[config.mk]
export PLATFORM = asap7
export DESIGN_NAME = day_phase_scheduler
export DESIGN_NICKNAME = d
export VERILOG_FILES = /design/src/rtl/day_phase_scheduler.sv
export SDC_FILE = /design/constraint.sdc
export NUM_CORES = 1
export LEC_CHECK = 0
export BUFFER_PORTS_ARGS = -buffer_cell BUFx2_ASAP7_75t_R
export CAP_MARGIN = 20
export CORE_ASPECT_RATIO = 1.1
export CORE_MARGIN = 1
export CORE_UTILIZATION = 37
export CORNER = WC
export CTS_BUF_LIST = BUFx4_ASAP7_75t_R
export CTS_CLUSTER_DIAMETER = 25
export DETAILED_ROUTE_END_ITERATION = 12
export GPL_ROUTABILITY_DRIVEN = 0
export PLACE_DENSITY = 0.57
export SETUP_SLACK_MARGIN = 20.0
export SLEW_MARGIN = 10
export SYNTH_ARGS = -nofsm -noshare
export SYNTH_HDL_FRONTEND = slang
export SYNTH_SLANG_ARGS = --single-unit
export TNS_END_PERCENT = 1
[constraint.sdc]
# times in ps, capacitances in fF
create_clock -name clk -period 950 [get_ports clk]
set_clock_uncertainty 5 [all_clocks]
set_input_delay 0 -clock clk [delete_from_list [all_inputs] [get_ports clk]]
set_output_delay 0 -clock clk [all_outputs]
set_load 5 [all_outputs]
[src/rtl/day_phase_scheduler.sv]
// rtl/day_phase_scheduler.sv - day-time four-way signal phase scheduler with demand-scaled greens
module day_phase_scheduler #(
  parameter int MIN_GREEN  = 4,
  parameter int MAX_GREEN  = 20,
  parameter int CLEAR_TIME = 2,
  parameter int SHIFT      = 4
) (
  input  logic       clk,
  input  logic       rst,
  input  logic       enable,
  input  logic [7:0] n1,
  input  logic [7:0] n2,
  input  logic [7:0] e1,
  input  logic [7:0] e2,
  input  logic [7:0] s1,
  input  logic [7:0] s2,
  input  logic [7:0] w1,
  input  logic [7:0] w2,
  output logic [7:0] lightOut,
  output logic [2:0] state,
  output logic [7:0] remaining
);

  localparam logic [2:0] IDLE     = 3'd0;
  localparam logic [2:0] NS_CLEAR = 3'd1;
  localparam logic [2:0] NS_GO    = 3'd2;
  localparam logic [2:0] EW_CLEAR = 3'd3;
  localparam logic [2:0] EW_GO    = 3'd4;

  localparam logic [7:0] CLEAR_LEN = 8'(CLEAR_TIME);
  localparam logic [8:0] MAX_G9    = 9'(MAX_GREEN);
  localparam logic [8:0] MIN_G9    = 9'(MIN_GREEN);

  logic [7:0] d_ns;
  logic [7:0] d_ew;
  logic [7:0] g_ns;
  logic [7:0] g_ew;
  logic [2:0] state_nxt;
  logic [7:0] remaining_nxt;
  logic       phase_end;

  function automatic logic [7:0] max4(input logic [7:0] a, input logic [7:0] b,
                                      input logic [7:0] c, input logic [7:0] d);
    logic [7:0] ab;
    logic [7:0] cd;
    ab = (a > b) ? a : b;
    cd = (c > d) ? c : d;
    return (ab > cd) ? ab : cd;
  endfunction

  // The sum is kept in 9 bits so a large demand cannot wrap below the cap.
  function automatic logic [7:0] green_len(input logic [7:0] dem);
    logic [8:0] sum;
    sum = MIN_G9 + {1'b0, (dem >> SHIFT)};
    if (sum > MAX_G9) begin
      return MAX_G9[7:0];
    end
    return sum[7:0];
  endfunction

  // Per-direction demand and the green length it would earn right now.
  always_comb begin
    d_ns = max4(n1, n2, s1, s2);
    d_ew = max4(e1, e2, w1, w2);
    g_ns = green_len(d_ns);
    g_ew = green_len(d_ew);
  end

  // Next phase; lane counts only matter on the edge that loads a new length.
  always_comb begin
    state_nxt     = state;
    remaining_nxt = remaining;
    // A zero count in a timed phase is unreachable but is treated as expiry.
    phase_end     = (remaining <= 8'd1);
    if (!enable) begin
      state_nxt     = IDLE;
      remaining_nxt = 8'd0;
    end else begin
      case (state)
        IDLE: begin
          state_nxt     = NS_CLEAR;
          remaining_nxt = CLEAR_LEN;
        end
        NS_CLEAR: begin
          if (phase_end) begin
            state_nxt     = NS_GO;
            remaining_nxt = g_ns;
          end else begin
            remaining_nxt = remaining - 8'd1;
          end
        end
        NS_GO: begin
          if (phase_end) begin
            if ((d_ew == 8'd0) && (d_ns != 8'd0)) begin
              remaining_nxt = g_ns;
            end else begin
              state_nxt     = EW_CLEAR;
              remaining_nxt = CLEAR_LEN;
            end
          end else begin
            remaining_nxt = remaining - 8'd1;
          end
        end
        EW_CLEAR: begin
          if (phase_end) begin
            state_nxt     = EW_GO;
            remaining_nxt = g_ew;
          end else begin
            remaining_nxt = remaining - 8'd1;
          end
        end
        EW_GO: begin
          if (phase_end) begin
            if ((d_ns == 8'd0) && (d_ew != 8'd0)) begin
              remaining_nxt = g_ew;
            end else begin
              state_nxt     = NS_CLEAR;
              remaining_nxt = CLEAR_LEN;
            end
          end else begin
            remaining_nxt = remaining - 8'd1;
          end
        end
        default: begin
          state_nxt     = IDLE;
          remaining_nxt = 8'd0;
        end
      endcase
    end
  end

  // Phase register; reset drops everything without waiting for a clock.
  always_ff @(posedge clk or posedge rst) begin
    if (rst) begin
      state     <= IDLE;
      remaining <= 8'd0;
    end else begin
      state     <= state_nxt;
      remaining <= remaining_nxt;
    end
  end

  // Lamp outputs follow the registered phase only.
  always_comb begin
    case (state)
      NS_GO:   lightOut = 8'h33;
      EW_GO:   lightOut = 8'hCC;
      default: lightOut = 8'h00;
    endcase
  end

endmodule

==> key figures, run 1 <==
Detailed routing
  • Vias: 4622
  • Wirelength per Cell: between 1.5 and 2 um
  • DRC Markers: 0
  • WL M3: between 500 and 600 um
  • 1st-pass router iterations: 4
  • WL final: 1180 um
  • Routed wl M4: ~80 um
  • DRT M2 WL: 448 um
  • Post-route ant nets: 0
  • DRT iter0 DRCs: 64
  • Vias/cell: between 6 and 7

Worst setup path
  • CP Launch Type: input pin
  • Critical Path AT: 854 ps
  • Critical path fanouts, max: 12
  • Reg2Reg Capture Point: state[0]
  • Reg2reg start: state[0]
  • Crit Path Class: input pin to flop
  • Worst EP required: 984 ps
  • Critical Path End Type: flop
  • R2r worst-path depth: 7
  • R2R Setup Slk: 473 ps

Run
  • Max_cap viols: 0

Logic synthesis
  • Cell count after synthesis: slightly below 500
  • Post-Synthesis Cell Area: 54.2 um2
  • Synth warn: 1
  • Sequential area share after synthesis: 0.0770
  • Unique masters post-synth: 38
  • Syn avg cell area: 0.112 um2
  • #FFs+latches synth: 11

STA
  • Tcrit/Tclk final: 0.863
  • Final hold violation count: 0
  • Worst setup margin: 130 ps
  • Least-Margin Pin Slew: approximately 170 ps
  • Slew Limit Fails: 0
  • Period minus WS final: about 820 ps
  • Fmax: 1220 MHz
  • Final setup fails: 0
  • Worst hold slack: 7.62 ps
  • Setup_tns: 0 ps
  • Setup repair after global routing missed its margin: false
  • Rel. slew slack: 0.477

GRT
  • Largest net degree at the start of global routing: 13
  • First-pass GRT wire length: between 1500 and 2000 um
  • Vias in the first global route: 4422
  • GRT Total Usage: 0.0719
  • GRT overflow: 0

Power and ir drop
  • Total chip power: about 0.17 mW
  • Leakage: 633 nW
  • VDD IR max: 0.000713 V
  • Power Dens Cells: 2640 mW/mm2

Placed design
  • Port Buffers: 85
  • DP HPWL: ~1000 um
  • Placed Cells incl. Taps: 656
  • Pre-CTS WS: 59.8 ps

CTS
  • Clock Latency Late Sink: 68 ps
  • Hold buffer count at cts: 3
  • TritonCTS clock tree: done
  • CTS Root Cell: BUFx4
  • Worst-path clk slew: 23 ps
  • Number of post-CTS setup repair buffers: 0
  • CTS-repair resized insts: 0
  • Maximum root-to-sink buffer count: 2
  • H-tree depth: 1
  • Sink Count: 11
  • TritonCTS Buffers: 3

Finish
  • Area growth, synth to finish: 16.2%
  • Fillers: 794
  • Register area: between 4 and 5 um2
  • Nets: 639
  • Most common cell after layout, fill and taps aside: BUFx2
  • Layout Cells excl Fill: 663
  • Multi-input combinational cell area: 46.1 um2
  • Fraction of layout cells with a size suffix above 1: 0.426
  • Most frequent cells in the layout: BUFx2, INVx1, NAND2x1, AO21x1, XNOR2x2
  • # diodes: 0

Floorplan
  • Die Height: between 10 and 15 um
  • Die Area: 199 um2
  • Row count: 46
  • Starting Density: 0.379
  • Ports: 86
  • Die Width: 13.5 um
  • Core Area: 143 um2

Worst hold path
  • Worst Hold End: remaining[1]
  • Hold path cells: 3
  • Hold_sp: enable
  • Hold Crit Class: input pin to flop

Status
  • Outcome: completed
registers in the layout, summed over array words and instances, names as in the netlist:
register   flops
remaining      8
state          3
cells by family (layout without fill, tap and decap cells):
family / count (synthesis) / in the layout / share of synthesized area
AND/OR/NAND/NOR: 176 / 176 / 0.305
buffers and inverters: 74 / 152 / 0.0705
adder cells (fa/ha/maj): 6 / 6 / 0.0145
XOR/XNOR: 41 / 41 / 0.122
AO/OA/AOI/OAI: 174 / 174 / 0.410
flip-flops: 11 / 11 / 0.0770
other: 1 / 11 / 0.000808
report_power, final:
group | switching (mW) | internal [mW]
registers | 0.00396 | 0.0134
clock network | 0.00343 | 0.00587
logic | 0.0731 | 0.0657
total | 0.0805 | 0.0850
per-stage QoR:
stage / area [um2] / util
6_report: 62.9 / 0.440
5_1_grt: 62.9 / 0.440
4_1_cts: 62.9 / 0.440
3_5_place_dp: 62.3 / 0.436
3_3_place_gp: 62.3 / 0.436
2_1_floorplan: 54.6 / -
routing by layer:
metal | part of all wire | track usage | vias to the layer above
M1 | - | - | 1917
M2 | 0.38 | 0.155 | 2468
M3 | 0.50 | 0.155 | 187
M4 | 0.067 | 0.0136 | 50
M5 | 0.048 | 0.0229 | 0
M6 | 0 | 0 | 0
M7 | 0 | 0 | -
area by class of cell:
cell class                      instances  share of cell area
Clock buffer                            4             0.00649
Inverter                               59              0.0410
Multi-Input combinational cell        397               0.733
Sequential cell                        11              0.0663
Tap cell                               92              0.0426
Tie cell                               11             0.00765
Timing Repair Buffer                   89               0.103
worst max path at each step:
| stage | startpoint | end | slack (ps) | cells past startpoint |
|---|---|---|---|---|
| after floorplan | w1[6] | remaining[1] | 154 | 17 |
| after global placement | w1[7] | remaining[3] | 69 | 15 |
| after detailed placement | w1[7] | remaining[3] | 60 | 15 |
| after CTS | w1[7] | remaining[3] | 135 | 15 |
| after global routing | w1[7] | remaining[3] | 116 | 15 |
| final | w1[7] | remaining[3] | 130 | 15 |
cell usage after synthesis:
cell	number	area [um2]
AO221x1	7	1.02
OR3x1	16	1.40
NAND3x1	5	0.802
BUFx6f	2	0.292
OR2x2	12	1.05
AOI211x1	13	2.27
AO22x1	6	0.787
BUFx2	13	0.948
AOI21x1	18	2.10
XOR2x2	3	0.481
AO222x2	1	0.175
OR5x1	1	0.117
AOI221x1	4	0.816
OA21x2	30	3.06
AND4x1	7	0.714
OA211x2	20	2.33
AND5x1	3	0.350
MAJx2	6	0.787
OR4x1	16	1.63
AO211x2	1	0.233
AND3x1	28	2.45
AOI22x1	4	0.583
NOR2x1	21	1.84
DFFASRHQNx1	11	4.17
XNOR2x1	2	0.350
XNOR2x2	36	5.77
OAI21x1	11	1.28
AO21x1	36	3.15
INVx1	59	2.58
OA31x2	4	0.875
AO31x2	9	2.10
TIEHIx1	1	0.0437
AO32x1	2	0.233
AND2x2	25	2.19
OAI22x1	8	1.17
NAND2x1	37	3.24
AND2x4	3	0.437
NOR3x1	2	0.321
critical path, cell delays in order:
cell and delay [ps]:
BUFx2 38, XNOR2x1 36, OA211x2 58, OA211x2 55, AO221x1 100, AND2x4 58, OR4x1 59, AO222x2 62
OR4x1 58, OA211x2 80, OR3x1 63, AND2x4 39, AOI211x1 40, AND4x1 59, OA31x2 44
Power figures use the tool's default switching activity.
==> run 2, diff against run 1 <==
ABC_AREA = 1   (was default)
PLACE_DENSITY = 0.7   (was 0.57)
==> key figures, run 2 <==
STA
  • Final hold violation count: 0 (unchanged)
  • Fmax: 1300 MHz (was 1220 MHz)
  • Period minus WS final: 767 ps (was 820 ps)
  • Rel. slew slack: 0.369 (was 0.477)
  • Final setup fails: 0 (unchanged)
  • Least-Margin Pin Slew: 202 ps (was 167 ps)
  • Setup repair after global routing missed its margin: false (unchanged)
  • Slew Limit Fails: 0 (unchanged)
  • Setup_tns: 0 ps (unchanged)
  • Worst hold slack: 4.49 ps (was 7.62 ps)
  • Tcrit/Tclk final: 0.807 (was 0.863)

Finish
  • Biggest register: remaining (unchanged)
  • Max reg flops: 8 (unchanged)
  • Register area: 4.17 um2 (unchanged)
  • Most frequent cells in the layout: INVx1, NAND2x1, BUFx2, NOR2x1, OAI21x1 (was BUFx2, INVx1, NAND2x1, AO21x1, XNOR2x2)
  • Nets: 801 (was 639)
  • # diodes: 0 (unchanged)
  • Multi-input combinational cell area: 57.0 um2 (was 46.1 um2)
  • Top Registers: remaining x8, state x3 (unchanged)
  • Fillers: 1019 (was 794)
  • Area growth, synth to finish: 12.8% (was 16.2%)
  • Fraction of layout cells with a size suffix above 1: 0.291 (was 0.426)
  • Most common cell after layout, fill and taps aside: INVx1 (was BUFx2)

Logic synthesis
  • Synth top area share: 0.130 (was 0.107)
  • Synth warn: 1 (unchanged)
  • #FFs+latches synth: 11 (unchanged)
  • Sequential area share after synthesis: 0.0611 (was 0.0770)
  • Primary FF master, synth: DFFASRHQNx1 (unchanged)
  • Unique masters post-synth: 38 (unchanged)
  • Syn avg cell area: 0.106 um2 (was 0.112 um2)
  • Asr flop ratio synth: 1.00 (unchanged)
  • Cell count after synthesis: 644 (was 483)
  • Synth cell count leaders: INVx1, NAND2x1, NOR2x1, OAI21x1, AOI21x1 (was INVx1, NAND2x1, AO21x1, XNOR2x2, OA21x2)
  • Count leader, synth: INVx1 (unchanged)
  • Leading post-synthesis cells by cell area: OAI21x1, NAND2x1, NOR2x1 (was XNOR2x2, DFFASRHQNx1, NAND2x1)
  • Post-Synthesis Cell Area: 68.3 um2 (was 54.2 um2)
  • Area leader, netlist: OAI21x1 (was XNOR2x2)

Power and ir drop
  • Power Dens Cells: 2700 mW/mm2 (was 2640 mW/mm2)
  • Leakage: 724 nW (was 633 nW)
  • VDD IR max: 0.00114 V (was 0.000713 V)

CTS
  • CTS-repair resized insts: 0 (unchanged)
  • H-tree depth: 1 (unchanged)
  • Worst-path clk slew: 26 ps (was 23 ps)
  • Hold buffer count at cts: 3 (unchanged)
  • Clock Latency Late Sink: 69 ps (was 68 ps)
  • Sink Count: 11 (unchanged)
  • TritonCTS Buffers: 3 (unchanged)
  • TritonCTS clock tree: done (unchanged)
  • Maximum root-to-sink buffer count: 2 (unchanged)
  • Number of post-CTS setup repair buffers: 0 (unchanged)
  • CTS Root Cell: BUFx4 (unchanged)

Worst setup path
  • CP Cell Sequence: BUFx2 > XOR2x2 > NOR2x2 > INVx4 > NOR2x2 > INVx3 > OAI21x1 > BUFx2 > NAND3x1 > OAI21x1 > AOI21x1 > NAND2x2 > NOR2x1 > AOI21x1 > NOR2x2 > NAND2x1 > NAND2x1 > NAND2x2 > NOR2x2 > NOR2x1 > AOI21x1 > NAND2x2 > AOI21x1 > NOR2x2 (was BUFx2 > XNOR2x1 > OA211x2 > OA211x2 > AO221x1 > AND2x4 > OR4x1 > AO222x2 > OR4x1 > OA211x2 > OR3x1 > AND2x4 > AOI211x1 > AND4x1 > OA31x2)
  • Crit-path max cell delay: 96 ps (was 100 ps)
  • Critical Path AT: 803 ps (was 854 ps)
  • Crit Path Class: input pin to flop (unchanged)
  • Critical Path End Type: flop (unchanged)
  • Critical path fanouts, max: 12 (unchanged)
  • Most frequent CP cell: NOR2x2 (was OA211x2)
  • Worst EP required: 987 ps (was 984 ps)
  • CP Launch Type: input pin (unchanged)
  • Slowest cell on crit path: OAI21x1 (was AO221x1)

Floorplan
  • Die Width: 15.0 um (was 13.5 um)
  • Core Area: 181 um2 (was 143 um2)
  • Ports: 86 (unchanged)
  • Die Area: 243 um2 (was 199 um2)
  • Die Height: 16.2 um (was 14.7 um)
  • Row count: 52 (was 46)
  • Starting Density: 0.377 (was 0.379)

Detailed routing
  • Post-route ant nets: 0 (unchanged)
  • DRT iter0 DRCs: 34 (was 64)
  • Vias: 4989 (was 4622)
  • Vias/cell: 5.96 (was 6.97)
  • DRC Markers: 0 (unchanged)
  • 1st-pass router iterations: 2 (was 4)
  • WL final: 1150 um (was 1180 um)
  • Wirelength per Cell: 1.38 um (was 1.78 um)

GRT
  • First-pass GRT wire length: 2020 um (was 1930 um)
  • Vias in the first global route: 4975 (was 4422)
  • GRT Total Usage: 0.0592 (was 0.0719)
  • Largest net degree at the start of global routing: 13 (unchanged)
  • GRT overflow: 0 (unchanged)

Placed design
  • Port Buffers: 85 (unchanged)
  • DP HPWL: 1080 um (was 1050 um)

Run
  • Max_cap viols: 0 (unchanged)

Worst hold path
  • Hold Crit Class: input pin to flop (unchanged)

Status
  • Outcome: completed (unchanged)
[run 2: cell type report]
type	count	share of cell area
multi-input cells	500	0.740
repair buffers	91	0.0862
inverters	116	0.0695
flip-flops and latches	11	0.0542
well taps	104	0.0394
tie cells	11	0.00625
clock buffers	3	0.00398
clock inverters	1	0.000757
[run 2: kinds of logic (layout without fill, tap and decap cells)]
group / count (synthesis) / in the layout / synth area share
flip-flops: 11 / 11 / 0.0611
adder cells (fa/ha/maj): 3 / 3 / 0.00577
other: 1 / 11 / 0.000641
AND/OR/NAND/NOR: 299 / 299 / 0.461
XOR/XNOR: 42 / 42 / 0.0995
buffers and inverters: 132 / 211 / 0.104
AO/OA/AOI/OAI: 156 / 156 / 0.268
[run 2: per-stage QoR]
stage / utilization / cell area [um2] / std cells / worst slack, ps / total power, mW
after floorplan: - / 68.7 / 654 / 241 / 0.178
after global placement: 0.422 / 76.4 / 830 / 113 / 0.200
after detailed placement: 0.422 / 76.4 / 830 / 103 / 0.200
after CTS: 0.425 / 77.0 / 837 / 180 / 0.209
after global routing: 0.425 / 77.0 / 837 / 147 / 0.218
final: 0.425 / 77.0 / 837 / 183 / 0.208
[run 2: final timing paths]
check                             start      endpoint  cells after the start  slack, ps
min in group asynchronous           rst  remaining[5]                      4         11
hold reg to reg            remaining[7]  remaining[7]                      2        118
max in group asynchronous           rst  remaining[4]                      4        894
setup reg to reg           remaining[1]  remaining[3]                      7        451
setup / recovery                  e1[6]      state[1]                     24        183
hold / removal                   enable      state[2]                      4          4
[run 2: power by group]
part	switching, mW	leakage, nW	total, mW	internal [mW]
Sequential	0.00500	22.1	0.0199	0.0149
Combinational	0.110	696	0.180	0.0690
Clock	0.00381	5.66	0.00845	0.00464
Total	0.119	724	0.208	0.0885
[run 2: worst max-delay path: cells and delay by family]
family | cells | cell delay, ps
compound gates | 6 | 261
xor+xnor | 1 | 48
buf+inv | 4 | 149
simple gates | 13 | 339
[run 2: layer usage]
| layer | global-route usage | routed length [um] | up-vias |
|---|---|---|---|
| M7 | 0 | 0 | - |
| M6 | 0 | 0 | 0 |
| M5 | 0.0119 | 40 | 0 |
| M4 | 0.0129 | 63 | 47 |
| M3 | 0.129 | 593 | 145 |
| M2 | 0.131 | 456 | 2602 |
| M1 | - | - | 2195 |
